<file path="src/rtl/fp_pkg.sv">
`default_nettype none
// ============================================================================
// Module      : fp_pkg
// Description : Shared constants, helper functions and operand class encoding
//               for the parametrizable binary floating-point blocks.
// Revision    : 1.0 - initial release
// ============================================================================
package fp_pkg;

    // Operand classification
    typedef enum logic [2:0] {
        FP_ZERO      = 3'd0,
        FP_SUBNORMAL = 3'd1,
        FP_NORMAL    = 3'd2,
        FP_INF       = 3'd3,
        FP_NAN       = 3'd4
    } fp_class_e;

    // Exponent bias: 2^(ew-1) - 1
    function automatic logic [63:0] fp_bias(input int unsigned ew);
        return (64'd1 << (ew - 1)) - 64'd1;
    endfunction

    // Exponent field with every bit set (Inf/NaN encoding)
    function automatic logic [63:0] fp_exp_ones(input int unsigned ew);
        return (64'd1 << ew) - 64'd1;
    endfunction

    // Canonical quiet NaN with sign bit clear: exp all ones, fraction MSB set
    function automatic logic [63:0] fp_qnan(input int unsigned ew, input int unsigned mw);
        return (fp_exp_ones(ew) << mw) | (64'd1 << (mw - 1));
    endfunction

endpackage : fp_pkg
`default_nettype wire

</file>
<file path="src/rtl/fp_round_normalize.sv">
`default_nettype none
// ============================================================================
// Module      : fp_round_normalize
// Description : Normalizes a raw significand product, rounds it to nearest
//               even and range-checks the resulting biased exponent. Results
//               below the normal range flush to zero; results at or above the
//               all-ones exponent saturate to infinity.
// Revision    : 1.0 - initial release
// ============================================================================
module fp_round_normalize
    import fp_pkg::*;
#(
    parameter int EXPONENT_WIDTH = 8,
    parameter int MANTISSA_WIDTH = 23,
    parameter int EXP_CALC_WIDTH = 11
) (
    input  logic [2*(MANTISSA_WIDTH+1)-1:0] prod_i,
    input  logic signed [EXP_CALC_WIDTH-1:0] exp_i,
    output logic [EXPONENT_WIDTH-1:0]       exp_o,
    output logic [MANTISSA_WIDTH-1:0]       frac_o,
    output logic                            overflow_o,
    output logic                            underflow_o
);

    localparam int c_SIG_W  = MANTISSA_WIDTH + 1;
    localparam int c_PROD_W = 2 * c_SIG_W;
    localparam int c_LZ_W   = $clog2(c_PROD_W) + 1;

    localparam logic [63:0] c_EXP_ONES_64 = fp_exp_ones(EXPONENT_WIDTH);
    localparam logic [EXPONENT_WIDTH-1:0] c_EXP_ONES = c_EXP_ONES_64[EXPONENT_WIDTH-1:0];
    localparam logic signed [EXP_CALC_WIDTH-1:0] c_EXP_ONES_S =
        $signed(c_EXP_ONES_64[EXP_CALC_WIDTH-1:0]);
    localparam logic signed [EXP_CALC_WIDTH-1:0] c_ONE_S =
        $signed(EXP_CALC_WIDTH'(1));

    logic [c_LZ_W-1:0]                 w_lz;
    logic [c_PROD_W-1:0]               w_norm;
    logic signed [EXP_CALC_WIDTH-1:0]  w_lz_s;
    logic signed [EXP_CALC_WIDTH-1:0]  w_exp_norm;
    logic signed [EXP_CALC_WIDTH-1:0]  w_exp_fin;
    logic [MANTISSA_WIDTH-1:0]         w_mant;
    logic                              w_guard;
    logic                              w_sticky;
    logic                              w_round_up;
    logic [c_SIG_W:0]                  w_sig_rnd;
    logic                              w_carry;

    // Leading-zero count: the highest set bit wins because it is visited last
    always_comb begin
        w_lz = '0;
        for (int i = 0; i < c_PROD_W; i++) begin
            if (prod_i[i]) begin
                w_lz = c_LZ_W'(c_PROD_W - 1 - i);
            end
        end
    end

    // Product carries 2*MW fraction bits, so a leading one in the top bit
    // means the value is in [2,4) and the exponent rises by one.
    assign w_norm     = prod_i << w_lz;
    assign w_lz_s     = $signed(EXP_CALC_WIDTH'(w_lz));
    assign w_exp_norm = exp_i + c_ONE_S - w_lz_s;

    assign w_mant     = w_norm[c_PROD_W-2 -: MANTISSA_WIDTH];
    assign w_guard    = w_norm[MANTISSA_WIDTH];
    assign w_sticky   = |w_norm[MANTISSA_WIDTH-1:0];
    assign w_round_up = w_guard & (w_sticky | w_mant[0]);

    // Round-up carry out of 1.111..1 leaves a zero fraction and bumps the exponent
    assign w_sig_rnd  = {2'b01, w_mant} + (c_SIG_W + 1)'(w_round_up);
    assign w_carry    = w_sig_rnd[c_SIG_W];
    assign w_exp_fin  = w_exp_norm + $signed(EXP_CALC_WIDTH'(w_carry));

    // Range check on the final biased exponent and saturation/flush of result
    always_comb begin
        overflow_o  = (w_exp_fin >= c_EXP_ONES_S);
        underflow_o = (w_exp_fin <  c_ONE_S);
        exp_o       = w_exp_fin[EXPONENT_WIDTH-1:0];
        frac_o      = w_sig_rnd[MANTISSA_WIDTH-1:0];
        if (overflow_o) begin
            exp_o  = c_EXP_ONES;
            frac_o = '0;
        end else if (underflow_o) begin
            exp_o  = '0;
            frac_o = '0;
        end
    end

endmodule : fp_round_normalize
`default_nettype wire

</file>
<file path="src/rtl/floating_point_multiplier.sv">
`default_nettype none
// ============================================================================
// Module      : floating_point_multiplier
// Description : Parametrizable binary floating-point multiplier, out = a * b,
//               round-to-nearest-even, no subnormal outputs. Classification
//               and special cases are resolved here; the finite datapath is
//               normalized and rounded in fp_round_normalize. One output
//               register stage, one-cycle latency, no backpressure.
// Revision    : 1.0 - initial release
// ============================================================================
module floating_point_multiplier
    import fp_pkg::*;
#(
    parameter int ExponentWidth = 8,
    parameter int MantissaWidth = 23,
    localparam int FloatBitWidth = ExponentWidth + MantissaWidth + 1
) (
    input  logic                     clk,
    input  logic                     rst_n,
    input  logic                     in_valid,
    input  logic [FloatBitWidth-1:0] a,
    input  logic [FloatBitWidth-1:0] b,
    output logic                     out_valid,
    output logic [FloatBitWidth-1:0] out,
    output logic                     underflow_flag,
    output logic                     overflow_flag,
    output logic                     invalid_operation_flag
);

    localparam int c_SIG_W  = MantissaWidth + 1;
    localparam int c_PROD_W = 2 * c_SIG_W;
    // Signed exponent width: room for ea+eb and for subtracting a full-width
    // leading-zero count without wrapping.
    localparam int c_EXP_W  = ((ExponentWidth > $clog2(c_PROD_W)) ?
                               ExponentWidth : $clog2(c_PROD_W)) + 3;

    localparam logic [63:0] c_EXP_ONES_64 = fp_exp_ones(ExponentWidth);
    localparam logic [63:0] c_BIAS_64     = fp_bias(ExponentWidth);
    localparam logic [63:0] c_QNAN_64     = fp_qnan(ExponentWidth, MantissaWidth);
    localparam logic [ExponentWidth-1:0] c_EXP_ONES = c_EXP_ONES_64[ExponentWidth-1:0];
    localparam logic [FloatBitWidth-2:0] c_QNAN_MAG = c_QNAN_64[FloatBitWidth-2:0];
    localparam logic signed [c_EXP_W-1:0] c_BIAS_S  = $signed(c_BIAS_64[c_EXP_W-1:0]);

    // Operand classification from the exponent/fraction fields
    function automatic fp_class_e classify(input logic [ExponentWidth-1:0] e,
                                           input logic [MantissaWidth-1:0] f);
        if (e == '0) begin
            return (f == '0) ? FP_ZERO : FP_SUBNORMAL;
        end else if (e == c_EXP_ONES) begin
            return (f == '0) ? FP_INF : FP_NAN;
        end
        return FP_NORMAL;
    endfunction

    logic                      w_sign_a;
    logic                      w_sign_b;
    logic [ExponentWidth-1:0]  w_exp_a;
    logic [ExponentWidth-1:0]  w_exp_b;
    logic [MantissaWidth-1:0]  w_frac_a;
    logic [MantissaWidth-1:0]  w_frac_b;
    fp_class_e                 w_cls_a;
    fp_class_e                 w_cls_b;
    logic [c_SIG_W-1:0]        w_sig_a;
    logic [c_SIG_W-1:0]        w_sig_b;
    logic [ExponentWidth-1:0]  w_exp_eff_a;
    logic [ExponentWidth-1:0]  w_exp_eff_b;
    logic [c_PROD_W-1:0]       w_prod;
    logic signed [c_EXP_W-1:0] w_exp_sum;
    logic                      w_sign_res;

    logic [ExponentWidth-1:0]  w_rn_exp;
    logic [MantissaWidth-1:0]  w_rn_frac;
    logic                      w_rn_ovf;
    logic                      w_rn_unf;

    logic [FloatBitWidth-1:0]  w_res;
    logic                      w_res_unf;
    logic                      w_res_ovf;
    logic                      w_res_inv;

    logic [FloatBitWidth-1:0]  out_d, out_q;
    logic                      out_valid_d, out_valid_q;
    logic                      unf_d, unf_q;
    logic                      ovf_d, ovf_q;
    logic                      inv_d, inv_q;

    assign {w_sign_a, w_exp_a, w_frac_a} = a;
    assign {w_sign_b, w_exp_b, w_frac_b} = b;
    assign w_cls_a    = classify(w_exp_a, w_frac_a);
    assign w_cls_b    = classify(w_exp_b, w_frac_b);
    assign w_sign_res = w_sign_a ^ w_sign_b;

    // Hidden bit is 1 only for normals; subnormals use effective exponent 1
    assign w_sig_a     = {(w_cls_a == FP_NORMAL), w_frac_a};
    assign w_sig_b     = {(w_cls_b == FP_NORMAL), w_frac_b};
    assign w_exp_eff_a = (w_cls_a == FP_SUBNORMAL) ? ExponentWidth'(1) : w_exp_a;
    assign w_exp_eff_b = (w_cls_b == FP_SUBNORMAL) ? ExponentWidth'(1) : w_exp_b;

    assign w_prod    = c_PROD_W'(w_sig_a) * c_PROD_W'(w_sig_b);
    assign w_exp_sum = $signed(c_EXP_W'(w_exp_eff_a)) + $signed(c_EXP_W'(w_exp_eff_b))
                     - c_BIAS_S;

    fp_round_normalize #(
        .EXPONENT_WIDTH (ExponentWidth),
        .MANTISSA_WIDTH (MantissaWidth),
        .EXP_CALC_WIDTH (c_EXP_W)
    ) u_round_normalize (
        .prod_i      (w_prod),
        .exp_i       (w_exp_sum),
        .exp_o       (w_rn_exp),
        .frac_o      (w_rn_frac),
        .overflow_o  (w_rn_ovf),
        .underflow_o (w_rn_unf)
    );

    // Special-case resolution in priority order, then the finite result
    always_comb begin
        w_res     = {w_sign_res, w_rn_exp, w_rn_frac};
        w_res_unf = w_rn_unf;
        w_res_ovf = w_rn_ovf;
        w_res_inv = 1'b0;
        if (w_cls_a == FP_NAN || w_cls_b == FP_NAN) begin
            w_res     = {(w_cls_a == FP_NAN) ? w_sign_a : w_sign_b, c_QNAN_MAG};
            w_res_unf = 1'b0;
            w_res_ovf = 1'b0;
            w_res_inv = 1'b1;
        end else if ((w_cls_a == FP_INF && w_cls_b == FP_ZERO) ||
                     (w_cls_a == FP_ZERO && w_cls_b == FP_INF)) begin
            w_res     = {w_sign_res, c_QNAN_MAG};
            w_res_unf = 1'b0;
            w_res_ovf = 1'b0;
            w_res_inv = 1'b1;
        end else if (w_cls_a == FP_INF || w_cls_b == FP_INF) begin
            w_res     = {w_sign_res, c_EXP_ONES, {MantissaWidth{1'b0}}};
            w_res_unf = 1'b0;
            w_res_ovf = 1'b1;
        end else if (w_cls_a == FP_ZERO || w_cls_b == FP_ZERO) begin
            w_res     = {w_sign_res, {(FloatBitWidth-1){1'b0}}};
            w_res_unf = 1'b0;
            w_res_ovf = 1'b0;
        end
    end

    // Next state: capture a new result on in_valid, otherwise hold
    always_comb begin
        out_valid_d = in_valid;
        out_d       = out_q;
        unf_d       = unf_q;
        ovf_d       = ovf_q;
        inv_d       = inv_q;
        if (in_valid) begin
            out_d = w_res;
            unf_d = w_res_unf;
            ovf_d = w_res_ovf;
            inv_d = w_res_inv;
        end
    end

    // Output register stage with asynchronous clear
    always_ff @(posedge clk or negedge rst_n) begin
        if (!rst_n) begin
            out_valid_q <= 1'b0;
            out_q       <= '0;
            unf_q       <= 1'b0;
            ovf_q       <= 1'b0;
            inv_q       <= 1'b0;
        end else begin
            out_valid_q <= out_valid_d;
            out_q       <= out_d;
            unf_q       <= unf_d;
            ovf_q       <= ovf_d;
            inv_q       <= inv_d;
        end
    end

    assign out_valid              = out_valid_q;
    assign out                    = out_q;
    assign underflow_flag         = unf_q;
    assign overflow_flag          = ovf_q;
    assign invalid_operation_flag = inv_q;

endmodule : floating_point_multiplier
`default_nettype wire

</file>
<file path="config.mk">
export PLATFORM = ihp-sg13g2
export DESIGN_NAME = floating_point_multiplier
export DESIGN_NICKNAME = d
export VERILOG_FILES = /design/src/rtl/fp_pkg.sv /design/src/rtl/fp_round_normalize.sv /design/src/rtl/floating_point_multiplier.sv
export SDC_FILE = /design/constraint.sdc
export NUM_CORES = 2
export LEC_CHECK = 0
export BUFFER_PORTS_ARGS = -buffer_cell sg13g2_buf_2
export CORE_ASPECT_RATIO = 1.1
export CORE_MARGIN = 20
export CORE_UTILIZATION = 65
export DETAILED_ROUTE_END_ITERATION = 6
export PLACE_DENSITY = 0.88
export SLEW_MARGIN = 40
export SYNTH_ARGS = -nofsm -noshare
export SYNTH_HDL_FRONTEND = slang
export SYNTH_SLANG_ARGS = --single-unit
</file>
<file path="constraint.sdc">
create_clock -name clk -period 12.91 [get_ports clk]
set_input_delay 0 -clock clk [delete_from_list [all_inputs] [get_ports clk]]
set_output_delay 0 -clock clk [all_outputs]
set_load 0.02 [all_outputs]
</file>
---- After elaboration in Yosys (flattened, before gate mapping) ----
Index checks and enable logic that the tools add are counted.
word-level totals
  register bits after elaboration ......... 36
  input bits .............................. 67
  logic and storage cells ................. 124
operators by class
  $add $sub $neg .......................... 6
  $mul .................................... 1
  $lt $le $gt $ge ......................... 2
  equal/unequal tests ..................... 10
  shift operators ......................... 1
  muxes and demuxes ....................... 83
  bitwise operators ....................... 3
  reductions and logical operators ........ 13
operators with widths
  operator               count
  $mux 6                 48
  $mux 31                3
  $mul 24x24->48         1
  $shl 48x6->47          1
  $logic_not 23->1       2
  $mux 23                2
  $mux 32                1
  $mux 8                 4
  $add 24x1->25          1
  $mux 3                 8
  $reduce_or 23->1       1
  $mux 1                 17
  $eq 8x8->1 const B     2
  $logic_not 8->1        2
  $eq 3x2->1 const B     4
  $add 10x2->11 const B  1
  $add 11x2->11          1
  $ge 11x9->1 const B    1
  $lt 11x2->1 const B    1
  $sub 11x7->11          1
  $sub 9x7->10 const B   1
  $add 8x8->9            1
  $eq 3x1->1 const B     2
  $eq 3x3->1 const B     2
  6 further kinds        11

---- Logic depth before layout (Yosys ltp) ----
  depth in word-level cells ............... 68
  gate-level depth with buffers ........... 70

---- By module ----
Synthesis repeated with hierarchy kept, for this count alone.
unflattened totals
  cells, all modules ...................... 6018
  area total of the unflattened synthesis .. 64779.1 µm²
by module, submodules not included
  module                     instances  cells an instance  area each (µm²)  seq. area each (µm²)
  floating_point_multiplier  1          4879               52439.3          1763.6
  fp_round_normalize         1          1139               12339.8          0.0

---- Least setup slack after synthesis ----
OpenSTA, ideal clock, no wires.
  kind .................................... input to register
  from .................................... in a[2]
  to ...................................... reg out_q[17] (netlist: out[17])
  setup time .............................. 0.128 ns
  data arrival time ....................... 7.028 ns
  data required time ...................... 12.782 ns
  slack ................................... 5.755 ns
  cell stages on the path ................. 64
  path through ............................ buf_4 > buf_8 > buf_8 > buf_8 > nand2_1 > xor2_1 > xnor2_1 > buf_4 > xor2_1 > or2_1 > a221oi_1 > buf_2 > nor4_1 > xnor2_1 > buf_4 > xnor2_1 > buf_1 > mux2_1 > [28 not listed] > nor4_1 > buf_2 > a21oi_2 > o21ai_1 > and2_1 > buf_2 > a221oi_1 > buf_4 > or3_1 > a221oi_1 > xnor2_1 > and2_1 > a22oi_1 > buf_2 > nand4_1 > buf_4 > buf_8 > o21ai_1
between the ends
  word-level cells in the longest chain between the ends .. 60
RTL lines
  item                    RTL line                          RTL
  start: declaration      floating_point_multiplier.sv:21   input logic [FloatBitWidth-1:0] a,
  $mul 24x24->48          floating_point_multiplier.sv:99   assign w_prod = c_PROD_W'(w_sig_a) * c_PROD_W'(w_sig_b);
  $mux 6 (46 in series)   fp_round_normalize.sv:52          if (prod_i[i]) begin
  $shl 48x6->47           fp_round_normalize.sv:60          assign w_norm = prod_i << w_lz;
  $reduce_or 23->1        fp_round_normalize.sv:66          assign w_sticky = |w_norm[MANTISSA_WIDTH-1:0];
  $or 1x1->1              fp_round_normalize.sv:67          assign w_round_up = w_guard & (w_sticky | w_mant[0]);
  $and 1x1->1             fp_round_normalize.sv:67
  $add 24x1->25           fp_round_normalize.sv:70          assign w_sig_rnd = {2'b01, w_mant} + (c_SIG_W + 1)'(w_round_up);
  $add 11x2->11           fp_round_normalize.sv:72          assign w_exp_fin = w_exp_norm + $signed(EXP_CALC_WIDTH'(w_carry));
  $lt 11x2->1             fp_round_normalize.sv:77          underflow_o = (w_exp_fin < c_ONE_S);
  $mux 23                 fp_round_normalize.sv:83          end else if (underflow_o) begin
  $mux 23                 fp_round_normalize.sv:80          if (overflow_o) begin
  $mux 31                 floating_point_multiplier.sv:137  end else if (w_cls_a == FP_ZERO || w_cls_b == FP_ZERO) begin
  $mux 31                 floating_point_multiplier.sv:133  end else if (w_cls_a == FP_INF || w_cls_b == FP_INF) begin
  $mux 31                 floating_point_multiplier.sv:127  end else if ((w_cls_a == FP_INF && w_cls_b == FP_ZERO) ||
  $mux 32 (*)             floating_point_multiplier.sv:122  if (w_cls_a == FP_NAN || w_cls_b == FP_NAN) begin
  end signal: assignment  floating_point_multiplier.sv:169  out_q <= out_d;
  end: declaration        floating_point_multiplier.sv:81   logic [FloatBitWidth-1:0] out_d, out_q;
Every way passes the cells marked *; elsewhere a longest branch is shown, timed or not. The select of a mux whose other input is x is not followed.
A chain may end at the register's enable or synchronous reset.

---- Final worst setup path ----
  from .................................... in a[1]
  to ...................................... reg out_q[7] (netlist: out[7])
between the ends
  word-level cells in the longest chain between the ends .. 61
RTL lines
  item                   RTL line
  $mul 24x24->48         floating_point_multiplier.sv:99
  $mux 6 (47 in series)  fp_round_normalize.sv:52
  $shl 48x6->47          fp_round_normalize.sv:60
  $reduce_or 23->1       fp_round_normalize.sv:66
  $or 1x1->1             fp_round_normalize.sv:67
  $and 1x1->1            fp_round_normalize.sv:67
  $add 24x1->25          fp_round_normalize.sv:70
  $add 11x2->11          fp_round_normalize.sv:72
  $lt 11x2->1            fp_round_normalize.sv:77
  $mux 23                fp_round_normalize.sv:83
  $mux 23                fp_round_normalize.sv:80
  $mux 31                floating_point_multiplier.sv:137
  $mux 31                floating_point_multiplier.sv:133
  $mux 31                floating_point_multiplier.sv:127
  $mux 32 (*)            floating_point_multiplier.sv:122
Marks and branches as above.

==> results.ini <==
[outcome]
status=finished, final reports clean

[setup_path]
worstRegToRegCells=3
arrival_ns=10.57
critPathMaxStageDelay_ns=0.75
slowest_stage=nor4_1
start_kind=input pin
cp-startpoint=a[1]
required_ns=12.94
critPathMostFrequentCell=o21ai_1
r2r-end=out[24]
end_kind=register
r2r_start=out[24]
path_class=in2reg
crit_end=out[7]
critPathMaxFanout=8
r2r_slack_ns=12.31

[floorplan]
rows=90
num_io_pins=103
die_h_um=386
core_um2=107000
dieArea_um2=137000
start_util_pct=66.2
dieWidth_um=355
num_tap_cells=0

[synthesis]
avgSynthCellArea_um2=10.6
ys.flop_type=dfrbpq_1
ys_top_cells_by_area=xnor2_1, nand2_1, o21ai_1
yosysSeqAreaShare_pct=2.49
syn_inst=6678
synth.distinct_cells=41
synth_most_common_cell=nand2_1
netlist.area_leader.share_pct=15.8
synth_seq_cells=36
yosys_warnings=1
syn-cell-area_um2=70800
synth_fp_nets=6745
yosys.area.top_type=xnor2_1
netlist_top_cells_count=nand2_1, xnor2_1, o21ai_1

[sta]
fmax_mhz=94.8
tightestPinTransition_ns=0.836
rsz0062_at_grt=no
slew_viol_final=0
finalCriticalPeriod_ns=10.54
fin_skew_ns=0
fin_tns_setup_ns=0
setup_viol=0
max_slew_margin_pct=66.7
holdWs_ns=0.0769
timing.final.ws_setup_ns=2.37
timing_hold_violations_final=0
drv_fanout=0
post-route-period-util_pct=81.7

[global_route]
grt_start_max_net_pins=9
grt-ovfl-total=0
gr-usage-all-layers_pct=14.5
grt_pass1_wl_mm=252
antenna_found_initial=0
grt_pass1_vias=40200

[drt]
wire_per_inst_um=25.5
drt-total-wl_mm=162
vias_per_cell=7.23
vias=46000
first_pass_iters=5
ant_nets=0
drc=0
drt_iter0_markers=4232

[clock_tree]
tritoncts=done
post-cts-setup-buffer-count=0
clock-sinks=36
cts_max_path_buffers=2
cts_buffers=9
h-tree-depth=3
clockRootBuffer=buf_16
cts.clk_slew.worst_paths_ns=0.02
clk_latency_ns=0.16
hold_buffers=0
cts.repair.resized=0

[worst_hold_path]
hold_path.class=in2async

[job]
cap_viol_max_count=0

[placement]
numPortBuffers=102
dp_cells=6340
dp_hpwl_mm=139
pre_cts_ws_ns=2.69
gp_congestion=0.603

[finish]
final_cells=6353
drive_above_1_share_pct=2.28
area_growth_pct=-6.55
num-nets-final=6418
n_antenna_cell=0

-- registers in the layout (all words and copies together) (netlist names) --
name	cells
invalid_operation_flag	1
out_valid	1
underflow_flag	1
out	32
overflow_flag	1
-- kinds of logic (layout without fill, tap and decap cells) --
kind of cell,Yosys count,in the layout,synth area share [%]
and+or+nand+nor,2805,2805,34.2
buffers and inverters,1004,679,13.8
xor gates and xnor gates,1083,1083,22.2
muxes,124,124,3.46
DFF,36,36,2.49
AOI/OAI and AO/OA,1626,1626,23.8
-- metrics by stage --
| step | cell area (µm²) | utilization [%] |
|---|---|---|
| finish | 66100 | 61.8 |
| global route | 66100 | 61.8 |
| CTS | 66100 | 61.8 |
| detailed placement | 65700 | 61.4 |
| global placement | 65700 | 61.4 |
| floorplan | 70800 | - |
-- cell usage in the layout (no fill, tap or decap), types with 18 or more instances in the layout --
| cell type | synthesis | routed |
|---|---|---|
| dfrbpq_1 | 36 | 36 |
| mux2_1 | 113 | 113 |
| nand3_1 | 188 | 188 |
| buf_2 | 186 | 102 |
| nor3_1 | 145 | 145 |
| nor2_1 | 460 | 460 |
| a21oi_1 | 407 | 407 |
| buf_1 | 416 | 389 |
| or3_1 | 54 | 54 |
| inv_1 | 174 | 178 |
| a221oi_1 | 164 | 164 |
| a22oi_1 | 221 | 221 |
| or4_1 | 18 | 18 |
| xor2_1 | 311 | 311 |
| and2_1 | 202 | 202 |
| nand3b_1 | 24 | 24 |
| and4_1 | 44 | 44 |
| nor4_1 | 89 | 89 |
| nor2b_1 | 58 | 58 |
| nand4_1 | 164 | 164 |
| nand2_1 | 982 | 982 |
| xnor2_1 | 772 | 772 |
| nand2b_1 | 141 | 141 |
| or2_1 | 153 | 153 |
| and3_1 | 62 | 62 |
| a21o_1 | 202 | 202 |
| o21ai_1 | 621 | 621 |
-- critical path, delay by kind of cell --
kind / cells / cell delay (ns)
simple gates: 17 / 4.41
compound gates: 14 / 2.87
xor+xnor: 9 / 1.87
buf+inv: 6 / 1.29
mux: 1 / 0.14
-- worst min-delay path by stage --
stage	to	slack [ns]	cells after the start
floorplan	out_valid	0.03	0
global placement	out[14]	0.24	1
detailed placement	out[14]	0.24	1
CTS	out[3]	0.07	1
global route	out[3]	0.07	1
finish	out[14]	0.08	1
-- per-layer routing --
layer | up-vias | GRT usage (%) | wire, µm
Metal3 | 3328 | 22.6 | 70000
Metal2 | 20500 | 35.4 | 71400
Metal1 | 22000 | - | -
Metal4 | 115 | 1.38 | 19700
Metal5 | - | 0.0840 | 1070
-- layout make-up --
cell class / count / area, µm²
Timing Repair Buffer: 491 / 3750
Clock inverter: 4 / 21.8
Clock buffer: 9 / 408
Multi-Input combinational cell: 5638 / 59200
Sequential cell: 36 / 1760
Fill cell: 6012 / 40800
Inverter: 175 / 954
Power is not shown: default switching activity piles up to over one toggle a cycle in this logic, so the estimate is an artifact.
